$ cat src/rtl/branch_resolve_unit.sv
// -----------------------------------------------------------------------------
// branch_resolve_unit
//
// Pipelined conditional-branch resolver. It accepts one branch per cycle over a
// valid/ready handshake and evaluates the six RISC-V branch conditions at XLEN
// width. It produces the corrected next PC and flags mispredictions against the
// front-end prediction. A saturating counter tracks the delivered mispredicts.
//
// Parameters
//   XLEN    : operand / PC width (>= 8)
//   LATENCY : 1 = evaluate inputs directly into the output register
//             2 = register operands first, then evaluate into the output register
//             (any value other than 2 builds the 1-stage variant)
//   CNT_W   : mispredict counter width
//
// Ports
//   clk, rst_n            : clock (rising edge), async active-low reset
//   flush                 : synchronous kill of all in-flight entries
//   in_valid / in_ready   : input handshake
//   in_funct3, in_rs1, in_rs2, in_pc, in_imm, in_pred_taken : branch operands
//   out_valid / out_ready : output handshake
//   out_taken, out_mispredict, out_illegal, out_redirect_pc : result
//   count_clr             : synchronous clear of mispredict_count (beats increment)
//   mispredict_count      : saturating count of delivered mispredicts
// -----------------------------------------------------------------------------
module branch_resolve_unit #(
  parameter int XLEN    = 32,
  parameter int LATENCY = 1,
  parameter int CNT_W   = 16
) (
  input  logic             clk,
  input  logic             rst_n,
  input  logic             flush,
  input  logic             in_valid,
  output logic             in_ready,
  input  logic [2:0]       in_funct3,
  input  logic [XLEN-1:0]  in_rs1,
  input  logic [XLEN-1:0]  in_rs2,
  input  logic [XLEN-1:0]  in_pc,
  input  logic [XLEN-1:0]  in_imm,
  input  logic             in_pred_taken,
  output logic             out_valid,
  input  logic             out_ready,
  output logic             out_taken,
  output logic             out_mispredict,
  output logic             out_illegal,
  output logic [XLEN-1:0]  out_redirect_pc,
  input  logic             count_clr,
  output logic [CNT_W-1:0] mispredict_count
);

  typedef struct packed {
    logic [2:0]      funct3;
    logic [XLEN-1:0] rs1;
    logic [XLEN-1:0] rs2;
    logic [XLEN-1:0] pc;
    logic [XLEN-1:0] imm;
    logic            pred;
  } op_t;

  op_t             in_op;
  op_t             eval_op;     // operands feeding the comparator this cycle
  logic            eval_valid;
  logic            out_free;    // output register may take new data this cycle

  logic            res_taken;
  logic            res_illegal;
  logic            res_mispredict;
  logic [XLEN-1:0] res_redirect;

  logic            out_valid_q, out_valid_d;
  logic            out_taken_q, out_taken_d;
  logic            out_mispredict_q, out_mispredict_d;
  logic            out_illegal_q, out_illegal_d;
  logic [XLEN-1:0] out_redirect_pc_q, out_redirect_pc_d;
  logic [CNT_W-1:0] count_q, count_d;

  assign in_op    = {in_funct3, in_rs1, in_rs2, in_pc, in_imm, in_pred_taken};
  assign out_free = !out_valid_q || out_ready;

  generate
    if (LATENCY == 2) begin : g_lat2
      op_t  s1_op_q, s1_op_d;
      logic s1_valid_q, s1_valid_d;
      logic s1_advance;

      assign s1_advance = s1_valid_q && out_free;
      assign in_ready   = !s1_valid_q || s1_advance;
      assign eval_valid = s1_valid_q;
      assign eval_op    = s1_op_q;

      always_comb begin
        s1_valid_d = s1_valid_q;
        s1_op_d    = s1_op_q;
        if (flush) begin
          s1_valid_d = 1'b0;
        end else if (in_ready) begin
          s1_valid_d = in_valid;
          if (in_valid) s1_op_d = in_op;
        end
      end

      always_ff @(posedge clk or negedge rst_n) begin
        if (!rst_n) begin
          s1_valid_q <= 1'b0;
          s1_op_q    <= '0;
        end else begin
          s1_valid_q <= s1_valid_d;
          s1_op_q    <= s1_op_d;
        end
      end
    end else begin : g_lat1
      assign in_ready   = out_free;
      assign eval_valid = in_valid;
      assign eval_op    = in_op;
    end
  endgenerate

  // Condition evaluation. Illegal encodings force a not-taken, non-mispredict
  // result so no stale flag from an earlier branch can leak through.
  always_comb begin
    // NOTE: every combinational output gets a default first so no path leaves it
    // unassigned, which would otherwise infer a latch.
    res_taken   = 1'b0;
    res_illegal = 1'b0;
    case (eval_op.funct3)
      3'b000:  res_taken = (eval_op.rs1 == eval_op.rs2);
      3'b001:  res_taken = (eval_op.rs1 != eval_op.rs2);
      3'b100:  res_taken = ($signed(eval_op.rs1) <  $signed(eval_op.rs2));
      3'b101:  res_taken = ($signed(eval_op.rs1) >= $signed(eval_op.rs2));
      3'b110:  res_taken = (eval_op.rs1 <  eval_op.rs2);
      3'b111:  res_taken = (eval_op.rs1 >= eval_op.rs2);
      default: res_illegal = 1'b1;
    endcase
    res_mispredict = !res_illegal && (res_taken != eval_op.pred);
    // Both sums wrap modulo 2^XLEN by construction.
    res_redirect   = res_taken ? (eval_op.pc + eval_op.imm) : (eval_op.pc + XLEN'(4));
  end

  // Output register and mispredict counter next-state.
  always_comb begin
    out_valid_d       = out_valid_q;
    out_taken_d       = out_taken_q;
    out_mispredict_d  = out_mispredict_q;
    out_illegal_d     = out_illegal_q;
    out_redirect_pc_d = out_redirect_pc_q;
    count_d           = count_q;

    if (flush) begin
      out_valid_d = 1'b0;
    end else if (out_free) begin
      out_valid_d = eval_valid;
      // Payload only moves with a real entry, so a stalled result stays stable.
      if (eval_valid) begin
        out_taken_d       = res_taken;
        out_mispredict_d  = res_mispredict;
        out_illegal_d     = res_illegal;
        out_redirect_pc_d = res_redirect;
      end
    end

    // A transfer in a flush cycle still completes, so it still counts.
    if (count_clr) begin
      count_d = '0;
    end else if (out_valid_q && out_ready && out_mispredict_q && (count_q != '1)) begin
      count_d = count_q + CNT_W'(1);
    end
  end

  always_ff @(posedge clk or negedge rst_n) begin
    if (!rst_n) begin
      // NOTE: the result payload is reset as well as the valid, because the
      // outputs are visible at the ports and must read zero out of reset.
      out_valid_q       <= 1'b0;
      out_taken_q       <= 1'b0;
      out_mispredict_q  <= 1'b0;
      out_illegal_q     <= 1'b0;
      out_redirect_pc_q <= '0;
      count_q           <= '0;
    end else begin
      // NOTE: sequential state uses non-blocking assignments so every flop
      // samples the pre-edge value of every other flop.
      out_valid_q       <= out_valid_d;
      out_taken_q       <= out_taken_d;
      out_mispredict_q  <= out_mispredict_d;
      out_illegal_q     <= out_illegal_d;
      out_redirect_pc_q <= out_redirect_pc_d;
      count_q           <= count_d;
    end
  end

  assign out_valid        = out_valid_q;
  assign out_taken        = out_taken_q;
  assign out_mispredict   = out_mispredict_q;
  assign out_illegal      = out_illegal_q;
  assign out_redirect_pc  = out_redirect_pc_q;
  assign mispredict_count = count_q;

endmodule

$ cat config.mk
export PLATFORM = ihp-sg13g2
export DESIGN_NAME = branch_resolve_unit
export DESIGN_NICKNAME = d
export VERILOG_FILES = /design/src/rtl/branch_resolve_unit.sv
export SDC_FILE = /design/constraint.sdc
export NUM_CORES = 1
export LEC_CHECK = 0
export ABC_AREA = 1
export BUFFER_PORTS_ARGS = -buffer_cell sg13g2_buf_4
export CAP_MARGIN = 20
export CORE_UTILIZATION = 25
export DETAILED_ROUTE_END_ITERATION = 10
export PLACE_DENSITY_LB_ADDON = 0.2
export SYNTH_ARGS = -nofsm -noshare
export SYNTH_HDL_FRONTEND = slang
export SYNTH_SLANG_ARGS = --single-unit
$ cat constraint.sdc
create_clock -name clk -period 4.2 [get_ports clk]
set_input_delay 0.21 -clock clk [delete_from_list [all_inputs] [get_ports clk]]
set_output_delay 0.21 -clock clk [all_outputs]
set_load 0.03 [all_outputs]
* Word-level counts from Yosys, hierarchy flattened
Index checks and enable logic that the tools add are counted.
** Word-level totals
- Flip-flop bits (word level) :: 52
- Input port bits :: 138
- Word-level logic and storage cells :: 41
** Operators by class
- Add/sub/neg operators :: 3
- Order comparisons :: 4
- Equal/unequal tests :: 9
- Multiplexer cells :: 7
- Bitwise logic cells :: 1
- Reduce and logical (&&, ||, !) cells :: 11
** Operators by type and width (count)
- $ge 32x32->1 :: 2
- $lt 32x32->1 :: 2
- $add 32x3->32 const B :: 1
- $add 32x32->32 :: 1
- $eq 32x32->1 :: 1
- $mux 16 :: 2
- $mux 32 :: 1
- $ne 32x32->1 :: 1
- $add 16x1->16 const B :: 1
- $ne 16x16->1 const B :: 1
- $eq 3x3->1 const B :: 4
- $pmux 1 s6 :: 1
- $reduce_or 6->1 :: 1
- $logic_and 1x1->1 :: 4
- $reduce_bool 2->1 :: 2
- $eq 3x1->1 const B :: 1
- $logic_not 3->1 :: 1
- $mux 1 :: 3
- $reduce_and 3->1 :: 1
- $logic_not 1->1 :: 1
- $logic_or 1x1->1 :: 1
- $ne 1x1->1 :: 1
- $not 1->1 :: 1

* Logic depth before layout (Yosys ltp)
Gate-level depths: netlist of run 1.
- Depth in word-level cells :: 5
- Gate-level depth with buffers :: 40

* Least setup slack after synthesis of run 1
No wires, ideal clock.
- Path type :: input port to flip-flop
- Start :: in in_pc[3]
- End :: reg out_redirect_pc_q[31] (netlist: out_redirect_pc[31])
- Arrival :: 2551 ps
- Data required time :: 4082 ps
- Slack :: 1531 ps
- Stages :: 40
- Buffers on the path :: 0
- Cell sequence :: nand2_2 -> nor2_2 -> nand2_2 -> nor2_2 -> nand2_2 -> nor2_2 -> nand2_2 -> nor2_2 -> inv_2 -> nor2_2 -> inv_2 -> nor3_2 -> nand2_2 -> nor2_2 -> nand2_2 -> nor2_2 -> inv_2 -> nor3_2 -> [4 not listed] -> inv_2 -> nor2_2 -> inv_2 -> nor2_2 -> inv_2 -> nor2_2 -> inv_2 -> nor2_2 -> inv_2 -> nor2_2 -> inv_2 -> nor3_2 -> nand2_2 -> nor2_2 -> xnor2_1 -> a21oi_1 -> nand2_1 -> nand2_2
** On the way
- Word-level cells in the longest chain between the ends :: 2
- Elaborated cells on any way between the ends :: 3
** Ends and longest elaborated chain
- from (decl) :: RTL line 39 : input logic [XLEN-1:0] in_pc,
- $add 32x3->32 / $add 32x32->32 (equally long branches) :: RTL line 137 : res_redirect = res_taken ? (eval_op.pc + eval_op.imm) : (eval_op.pc + XLEN'(4));
- $mux 32 (*) :: RTL line 137
- to (signal assigned) :: RTL line 187 : out_redirect_pc_q <= out_redirect_pc_d;
- to (decl) :: RTL line 75 : logic [XLEN-1:0] out_redirect_pc_q, out_redirect_pc_d;
Mark *: on every way between the ends. The rest lies on a longest branch, timed or not.
A chain may end at the register's enable or synchronous reset.

* Worst setup path in the final report of run 1
- Start :: in in_imm[0]
- End :: reg out_redirect_pc_q[28] (netlist: out_redirect_pc[28])
** On the way
- Word-level cells in the longest chain between the ends :: 2
** Ends and longest elaborated chain
- from (decl) :: RTL line 40 : input logic [XLEN-1:0] in_imm,
- $add 32x32->32 :: RTL line 137
- $mux 32 :: RTL line 137
Every way passes these cells.

==> results.py, run 1 <==
metrics = {
    "synth": {
        "syn-num-nets": 973,
        "synthMuxAreaShare_pct": 0,
        "synth-main-ff-cell": "dfrbpq_1",
        "synth-simple-area-share_pct": 40.3,
        "synth-seq-cells": 52,
        "syn_inst": 835,
        "synth_xor_area_share_pct": 4.96,
        "avgSynthCellArea_sq_um": 10.9,
        "netlist_area_sq_um": 9080,
        "yosysSeqAreaShare_pct": 28.1,
        "synth_compound_area_share_pct": 15.6,
        "synth_warnings": 1,
        "synth_comb_area_leader": "simple AND/OR/NAND/NOR gates",
        "ys_types": 29,
    },
    "power": {
        "p_leak_uw": 1.54,
        "ir_worst_vdd_mv": 3.07,
        "p_per_area_nw_per_um2": 127,
    },
    "drt": {
        "dr_wl_metal3_mm": 11.0,
        "wl_metal4_um": 108,
        "wirelength_mm": 24.7,
        "wl_per_cell_um": 23.6,
        "viasPerCell": 5.33,
        "wl_metal2_mm": 13.6,
        "num_vias": 5592,
        "drc": 0,
        "first_iter_violations": 171,
        "detail-route-antenna-nets": 0,
        "firstDrtPassIters": 4,
    },
    "floorplanning": {
        "well_tap_count": 0,
        "rows": 50,
        "start_util_pct": 25.3,
        "ios": 191,
        "die_area_sq_um": 50900,
        "die_h_um": 226,
        "core_area_sq_um": 35900,
        "dieWidth_um": 226,
    },
    "critical_path": {
        "cp_max_fo": 2,
        "path_class": "in -> reg",
        "end_kind": "flop",
        "crit_slowest_cell": "o21ai_1",
        "start_kind": "primary input",
        "arrival_ps": 3160,
        "cp.required_ps": 4260,
        "max_stage_delay_ps": 240,
    },
    "timing": {
        "fin_setup_tns_ps": 0,
        "final-setup-viol-count": 0,
        "finalCritPeriodShare_pct": 73.8,
        "max_freq_mhz": 322,
        "rsz0062_at_grt": "false",
        "finClkSkew_ps": 4.09,
        "final-hold-violation-count": 0,
        "worstMarginPinSlew_ps": 407,
        "drv_fanout": 0,
        "final_max_slew_viol_count": 0,
        "slew_headroom_pct": 83.8,
        "period_needed_ps": 3100,
    },
    "finish": {
        "utilization_pct": 33.8,
        "drive_gt1_share_pct": 23.1,
        "final_cell_mix": "buf_4 (190), nand2_1 (166), inv_1 (154), nor2_1 (89), a21oi_1 (56)",
        "syn_to_final_growth_pct": 33.7,
        "mostFrequentLayoutCell": "buf_4",
        "layoutNonFillerInstCount": 1049,
        "nets": 1185,
        "n_antenna_cell": 0,
    },
    "placed_design": {
        "dp_hpwl_mm": 21.9,
        "place_congestion": 0.521,
        "placed_cells": 1036,
        "port-buffer-count": 190,
    },
    "clock_network": {
        "clock_path_buffers": 2,
        "cts_sinks": 52,
        "insertion_delay_ps": 180,
        "htreeDepth": 3,
        "cts_tree": "done",
        "clkSlewWorstSetupHoldPaths_ps": 40,
        "cts_buffers": 9,
        "cts-root-buf": "buf_8",
        "cts_setup_buffers": 0,
        "cts_resized": 0,
        "holdBufCountCts": 0,
    },
    "run_status": {
        "status": "finished clean",
    },
    "global_routing": {
        "grt-ovfl-total": 0,
        "grt_pass1_vias": 5855,
        "grt_antenna_before_repair": 0,
        "grt_max_degree": 9,
        "grt_usage_pct": 6.42,
        "grt_pass1_wl_mm": 37.6,
    },
    "worst_hold_path": {
        "hp-class": "in -> reg",
    },
    "job": {
        "cap_violations": 0,
    },
}
==> state kept, by name, summed over array words and instances, names as in the netlist <==
signal            count
out_illegal           1
mispredict_count     16
out_valid             1
out_taken             1
out_redirect_pc      32
out_mispredict        1
==> path summary, 6_finish.rpt <==
path	end	from	cells past startpoint	slack (ps)
max in group asynchronous	out_redirect_pc[19]	rst_n	4	3190
hold reg to reg	out_redirect_pc[9]	out_redirect_pc[9]	2	300
setup / recovery	out_redirect_pc[28]	in_imm[0]	33	1100
min in group asynchronous	mispredict_count[0]	rst_n	1	240
hold / removal	mispredict_count[0]	count_clr	2	180
setup reg to reg	mispredict_count[10]	mispredict_count[0]	22	1920
==> where the power goes <==
part / switching, uW / internal, uW / total, uW
clock: 131 / 161 / 294
sequential: 27.1 / 746 / 773
combinational: 254 / 219 / 472
total: 412 / 1120 / 1540
==> layout make-up <==
class | instances | area, sq um
clock buffers | 9 | 212
clock inverters | 4 | 21.8
fillers | 2522 | 23800
inverters | 161 | 896
multi-input cells | 609 | 5530
flip-flops and latches | 52 | 2550
repair buffers | 214 | 2930
==> layer usage <==
layer | global-route usage, % | vias up | part of all wire, %
Metal5 | 0 | - | 0
Metal4 | 0 | 0 | 0.44
Metal3 | 10.7 | 28 | 44
Metal2 | 15.5 | 2447 | 55
Metal1 | - | 3117 | -
==> metrics by stage <==
stage               worst slack [ps]  power, uW  instance area (sq um)  hold WS (ps)
floorplan                       1530       1020                   9080           263
global placement                 859       1260                  11900           282
detailed placement               862       1260                  11900           291
CTS                             1040       1560                  12100           165
global route                     606       1620                  12100           162
finish                          1100       1540                  12100           182
==> worst max-delay path, delay by kind of cell <==
kind,cells,cell delay [ps]
compound gates,2,340
xor+xnor,1,110
buf+inv,1,70
simple gates,29,2470
==> synth_stat cells (12+ instances only) <==
cell type,instances,area share (%)
nor2b_1,19,1.9
nand2b_1,34,3.4
o21ai_1,35,3.5
nand2_1,166,13
a21o_1,15,2.1
a21oi_1,56,5.6
nor2_2,15,1.8
nand4_1,12,1.4
inv_1,150,9.0
dfrbpq_1,52,28
nor2_1,89,7.1
xnor2_1,23,3.7
nor3_1,21,2.1
nand3_1,49,4.9
a22oi_1,25,3.0
==> cell families (layout without fill, tap and decap cells) <==
family,count (synthesis),in the layout
AO/OA/AOI/OAI,140,140
XOR/XNOR,31,31
buffers and inverters,174,388
flip-flops,52,52
AND/OR/NAND/NOR,438,438
Power figures use the tool's default switching activity.
==> run 2, diff against run 1 <==
==> constraint.sdc (replaced) <==
create_clock -name clk -period 3.1 [get_ports clk]
set_input_delay 0.155 -clock clk [delete_from_list [all_inputs] [get_ports clk]]
set_output_delay 0.155 -clock clk [all_outputs]
set_load 0.03 [all_outputs]
==> results.py, run 2 (same netlist as run 1, synthesis figures left out) <==
metrics = {
    "clock_network": {
        "holdBufCountCts": 0,
        "clkSlewWorstSetupHoldPaths_ps": 30,
        "cts_tree": "done",
        "cts-root-buf": "buf_8",
        "htreeDepth": 3,
        "clock_path_buffers": 2,
        "cts_sinks": 52,
        "insertion_delay_ps": 180,
        "cts_buffers": 9,
    },
    "finish": {
        "mostFrequentLayoutCell": "buf_4",
        "drive_gt1_share_pct": 23.6,
        "largest_register_ffs": 32,
        "syn_to_final_growth_pct": 35.4,
        "nets": 1202,
        "final_cell_mix": "buf_4 (190), nand2_1 (159), inv_1 (154), nor2_1 (89), a21oi_1 (56)",
        "n_antenna_cell": 0,
    },
    "global_routing": {
        "grt_max_degree": 9,
        "grt_usage_pct": 6.60,
        "grt-ovfl-total": 0,
        "grt_pass1_vias": 6042,
        "grt_pass1_wl_mm": 38.9,
        "grt_antenna_before_repair": 0,
    },
    "floorplanning": {
        "rows": 50,
        "dieWidth_um": 226,
        "die_area_sq_um": 50900,
        "ios": 191,
        "well_tap_count": 0,
        "core_area_sq_um": 35900,
        "die_h_um": 226,
        "start_util_pct": 25.3,
    },
    "timing": {
        "drv_fanout": 0,
        "slew_headroom_pct": 82.3,
        "final-hold-violation-count": 0,
        "max_freq_mhz": 356,
        "worstMarginPinSlew_ps": 443,
        "finalCritPeriodShare_pct": 90.6,
        "worst_slack_ps": 291,
        "finClkSkew_ps": 5.40,
        "fin_setup_tns_ps": 0,
        "final_max_slew_viol_count": 0,
        "period_needed_ps": 2810,
        "final-setup-viol-count": 0,
    },
    "placed_design": {
        "port-buffer-count": 190,
        "place_congestion": 0.520,
        "dp_hpwl_mm": 22.2,
        "pre_cts_ws_ps": 25.8,
    },
    "drt": {
        "firstDrtPassIters": 4,
        "viasPerCell": 5.36,
        "detail-route-antenna-nets": 0,
        "drc": 0,
        "wirelength_mm": 25.4,
        "wl_per_cell_um": 23.8,
        "first_iter_violations": 211,
        "num_vias": 5716,
    },
    "critical_path": {
        "path_class": "in -> reg",
        "cp_max_fo": 4,
        "crit_slowest_cell": "nor2_2",
        "end_kind": "flop",
        "cp.required_ps": 3170,
        "arrival_ps": 2880,
        "crit_top_cell": "nor2_2",
        "start_kind": "primary input",
        "max_stage_delay_ps": 100,
    },
    "power": {
        "p_per_area_nw_per_um2": 171,
        "ir_worst_vdd_mv": 5.11,
        "p_leak_uw": 1.53,
    },
    "worst_hold_path": {
        "hp-class": "in -> reg",
    },
    "job": {
        "cap_violations": 0,
    },
    "run_status": {
        "status": "finished clean",
    },
}
## run 2: cell types whose count changed in the layout (fill, tap and decap cells not counted), sizes merged
cell,before,now
buf,223,240
## run 2: layout make-up
cell class	count	area, sq um
timing repair buffer	231	3060
fill	2508	23600
sequential	52	2550
inverter	161	896
clock buffer	9	212
clock inverter	4	21.8
multi-input combinational	609	5550
## run 2: stage by stage
step	cells	power [uW]	hold WS (ps)	utilization (%)	cell area (sq um)
2_1_floorplan	835	1390	208	-	9080
4_1_cts	1061	2130	103	34.0	12200
3_5_place_dp	1048	1710	286	33.4	12000
5_1_grt	1066	2220	110	34.2	12300
3_3_place_gp	1048	1710	281	33.4	12000
6_report	1066	2110	122	34.2	12300
## run 2: critical path: cells and delay by family
kind	cells	cell delay, ps
buffers and inverters	12	550
and+or+nand+nor	27	1940
xor gates and xnor gates	1	100
AOI/OAI and AO/OA	1	70
## run 2: per-layer routing
layer,up-vias,track usage [%],wire (um)
Metal1,3161,-,-
Metal2,2506,16.0,13800
Metal3,49,10.9,11300
Metal4,0,0,343
Metal5,-,0,0
## run 2: what timing repair did
action | CTS | global route
setup buffers | 0 | 5
endpoints found under the setup margin | 0 | 3
gates resized for setup | 0 | 8
## run 2: final timing paths
kind	endpoint	slack, ps	cells after the start	startpoint
min	mispredict_count[2]	120	2	count_clr
min in group asynchronous	out_illegal	180	1	rst_n
max	out_redirect_pc[31]	290	41	in_pc[3]
min reg2reg	out_illegal	290	2	out_illegal
max in group asynchronous	out_redirect_pc[14]	2030	4	rst_n
max reg2reg	mispredict_count[11]	790	23	mispredict_count[0]
## run 2: power breakdown
group	switching, uW	internal, uW	total, uW
logic	349	302	652
registers	36.5	1010	1050
clock network	189	218	408
total	575	1530	2110
==> run 3, diff against run 2 <==
--- a/config.mk
+++ b/config.mk
@@ -11,6 +11,8 @@
 export CORE_UTILIZATION = 25
 export DETAILED_ROUTE_END_ITERATION = 10
 export PLACE_DENSITY_LB_ADDON = 0.2
+export RECOVER_POWER = 25
+export SKIP_LAST_GASP = 1
 export SYNTH_ARGS = -nofsm -noshare
 export SYNTH_HDL_FRONTEND = slang
 export SYNTH_SLANG_ARGS = --single-unit
==> results.py, run 3 (same netlist as run 1, synthesis figures left out) <==
metrics = {
    "clock_network": {
        "htreeDepth": 3,
        "cts_buffers": 9,
        "clkSlewWorstSetupHoldPaths_ps": 30,
        "insertion_delay_ps": 180,
        "cts_sinks": 52,
        "clock_path_buffers": 2,
        "cts-root-buf": "buf_8",
        "cts_tree": "done",
    },
    "drt": {
        "detail-route-antenna-nets": 0,
        "wl_per_cell_um": 23.8,
        "first_iter_violations": 208,
        "drc": 0,
        "firstDrtPassIters": 4,
        "num_vias": 5717,
        "viasPerCell": 5.36,
        "wirelength_mm": 25.4,
    },
    "worst_hold_path": {
        "hold_depth": 2,
        "holdPathEnd": "mispredict_count[2]",
        "hold_start": "count_clr",
        "hp-class": "in -> reg",
    },
    "finish": {
        "nets": 1202,
        "largest_register_ffs": 32,
        "final_cell_mix": "buf_4 (173), nand2_1 (159), inv_1 (154), nor2_1 (89), a21oi_1 (56)",
        "num-fill-cells": 2519,
        "utilization_pct": 33.9,
        "mostFrequentLayoutCell": "buf_4",
        "drive_gt1_share_pct": 22.0,
        "n_antenna_cell": 0,
        "syn_to_final_growth_pct": 34.1,
    },
    "placed_design": {
        "pre_cts_ws_ps": 25.8,
        "dp_hpwl_mm": 22.2,
        "place_congestion": 0.520,
        "port-buffer-count": 190,
    },
    "critical_path": {
        "r2r-start": "mispredict_count[0]",
        "setup.reg_to_reg.worst_slack_ps": 790,
        "cp.required_ps": 3170,
        "critPathLaunch": "in_pc[3]",
        "cp_max_fo": 4,
        "crit_top_cell": "nor2_2",
        "reg2reg_to": "mispredict_count[11]",
        "path_class": "in -> reg",
        "reg2reg_depth": 23,
        "end_kind": "flop",
        "start_kind": "primary input",
        "max_stage_delay_ps": 100,
        "crit_slowest_cell": "nor2_2",
        "arrival_ps": 2880,
    },
    "floorplanning": {
        "die_area_sq_um": 50900,
        "dieWidth_um": 226,
        "start_util_pct": 25.3,
        "well_tap_count": 0,
        "core_area_sq_um": 35900,
        "ios": 191,
        "die_h_um": 226,
        "rows": 50,
    },
    "power": {
        "power.total_uw": 2080,
        "p_per_area_nw_per_um2": 171,
        "p_leak_uw": 1.53,
        "ir_worst_vdd_mv": 5.11,
    },
    "global_routing": {
        "grt_antenna_before_repair": 0,
        "grt_max_degree": 9,
        "grt_pass1_wl_mm": 38.9,
        "grt_pass1_vias": 6042,
        "grt_usage_pct": 6.60,
        "grt-ovfl-total": 0,
    },
    "timing": {
        "finClkSkew_ps": 4.27,
        "final_max_slew_viol_count": 0,
        "slew_headroom_pct": 81.8,
        "finalCritPeriodShare_pct": 90.6,
        "max_freq_mhz": 356,
        "drv_fanout": 0,
        "worstMarginPinSlew_ps": 457,
        "period_needed_ps": 2810,
        "final-hold-violation-count": 0,
        "worst_slack_ps": 293,
        "final-setup-viol-count": 0,
    },
    "job": {
        "cap_violations": 0,
    },
    "run_status": {
        "status": "finished clean",
    },
}
-- run 3: cell count changes in the layout (fill, tap and decap cells not counted) --
cell   delta
buf_1    +17
buf_4    -17
-- run 3: critical path: cells and delay by family --
family	cells	cell delay, ps
XOR/XNOR	1	100
buffers and inverters	12	550
AND/OR/NAND/NOR	27	1940
AO/OA/AOI/OAI	1	70
-- run 3: stage by stage --
step	instances	hold slack [ps]	TNS, ps	instance area (sq um)
after floorplan	835	208	0	9080
after global placement	1048	281	0	12000
after detailed placement	1048	286	0	12000
after CTS	1061	103	0	12200
after global routing	1066	110	-5.06	12200
final	1066	123	0	12200
-- run 3: how the worst max path moves through the flow --
stage	end	cells past startpoint
floorplan	out_redirect_pc[31]	40
global placement	out_redirect_pc[31]	39
detailed placement	out_redirect_pc[31]	39
CTS	out_redirect_pc[31]	39
global route	out_redirect_pc[31]	39
finish	out_redirect_pc[31]	41
-- run 3: layout make-up --
cell class | count | area, sq um | area share, %
clock inverters | 4 | 21.8 | 0.179
inverters | 161 | 896 | 7.37
clock buffers | 9 | 212 | 1.74
multi-input cells | 609 | 5550 | 45.6
repair buffers | 231 | 2940 | 24.1
flip-flops and latches | 52 | 2550 | 20.9
-- run 3: what timing repair did --
| action | 4_1_cts | 5_1_grt |
|---|---|---|
| hold buffers | 0 | 0 |
| endpoints found under the setup margin | 0 | 3 |
| setup buffers | 0 | 5 |
| gates resized for setup | 0 | 8 |
-- run 3: report_power, final --
group | total, uW | switching (uW) | internal (uW)
clock | 408 | 188 | 218
combinational | 625 | 349 | 276
sequential | 1040 | 34.6 | 1010
-- run 3: layer usage --
layer	GRT usage (%)	wire length (um)
Metal2	16.0	13800
Metal3	10.9	11300
Metal4	0	319
Metal5	0	0
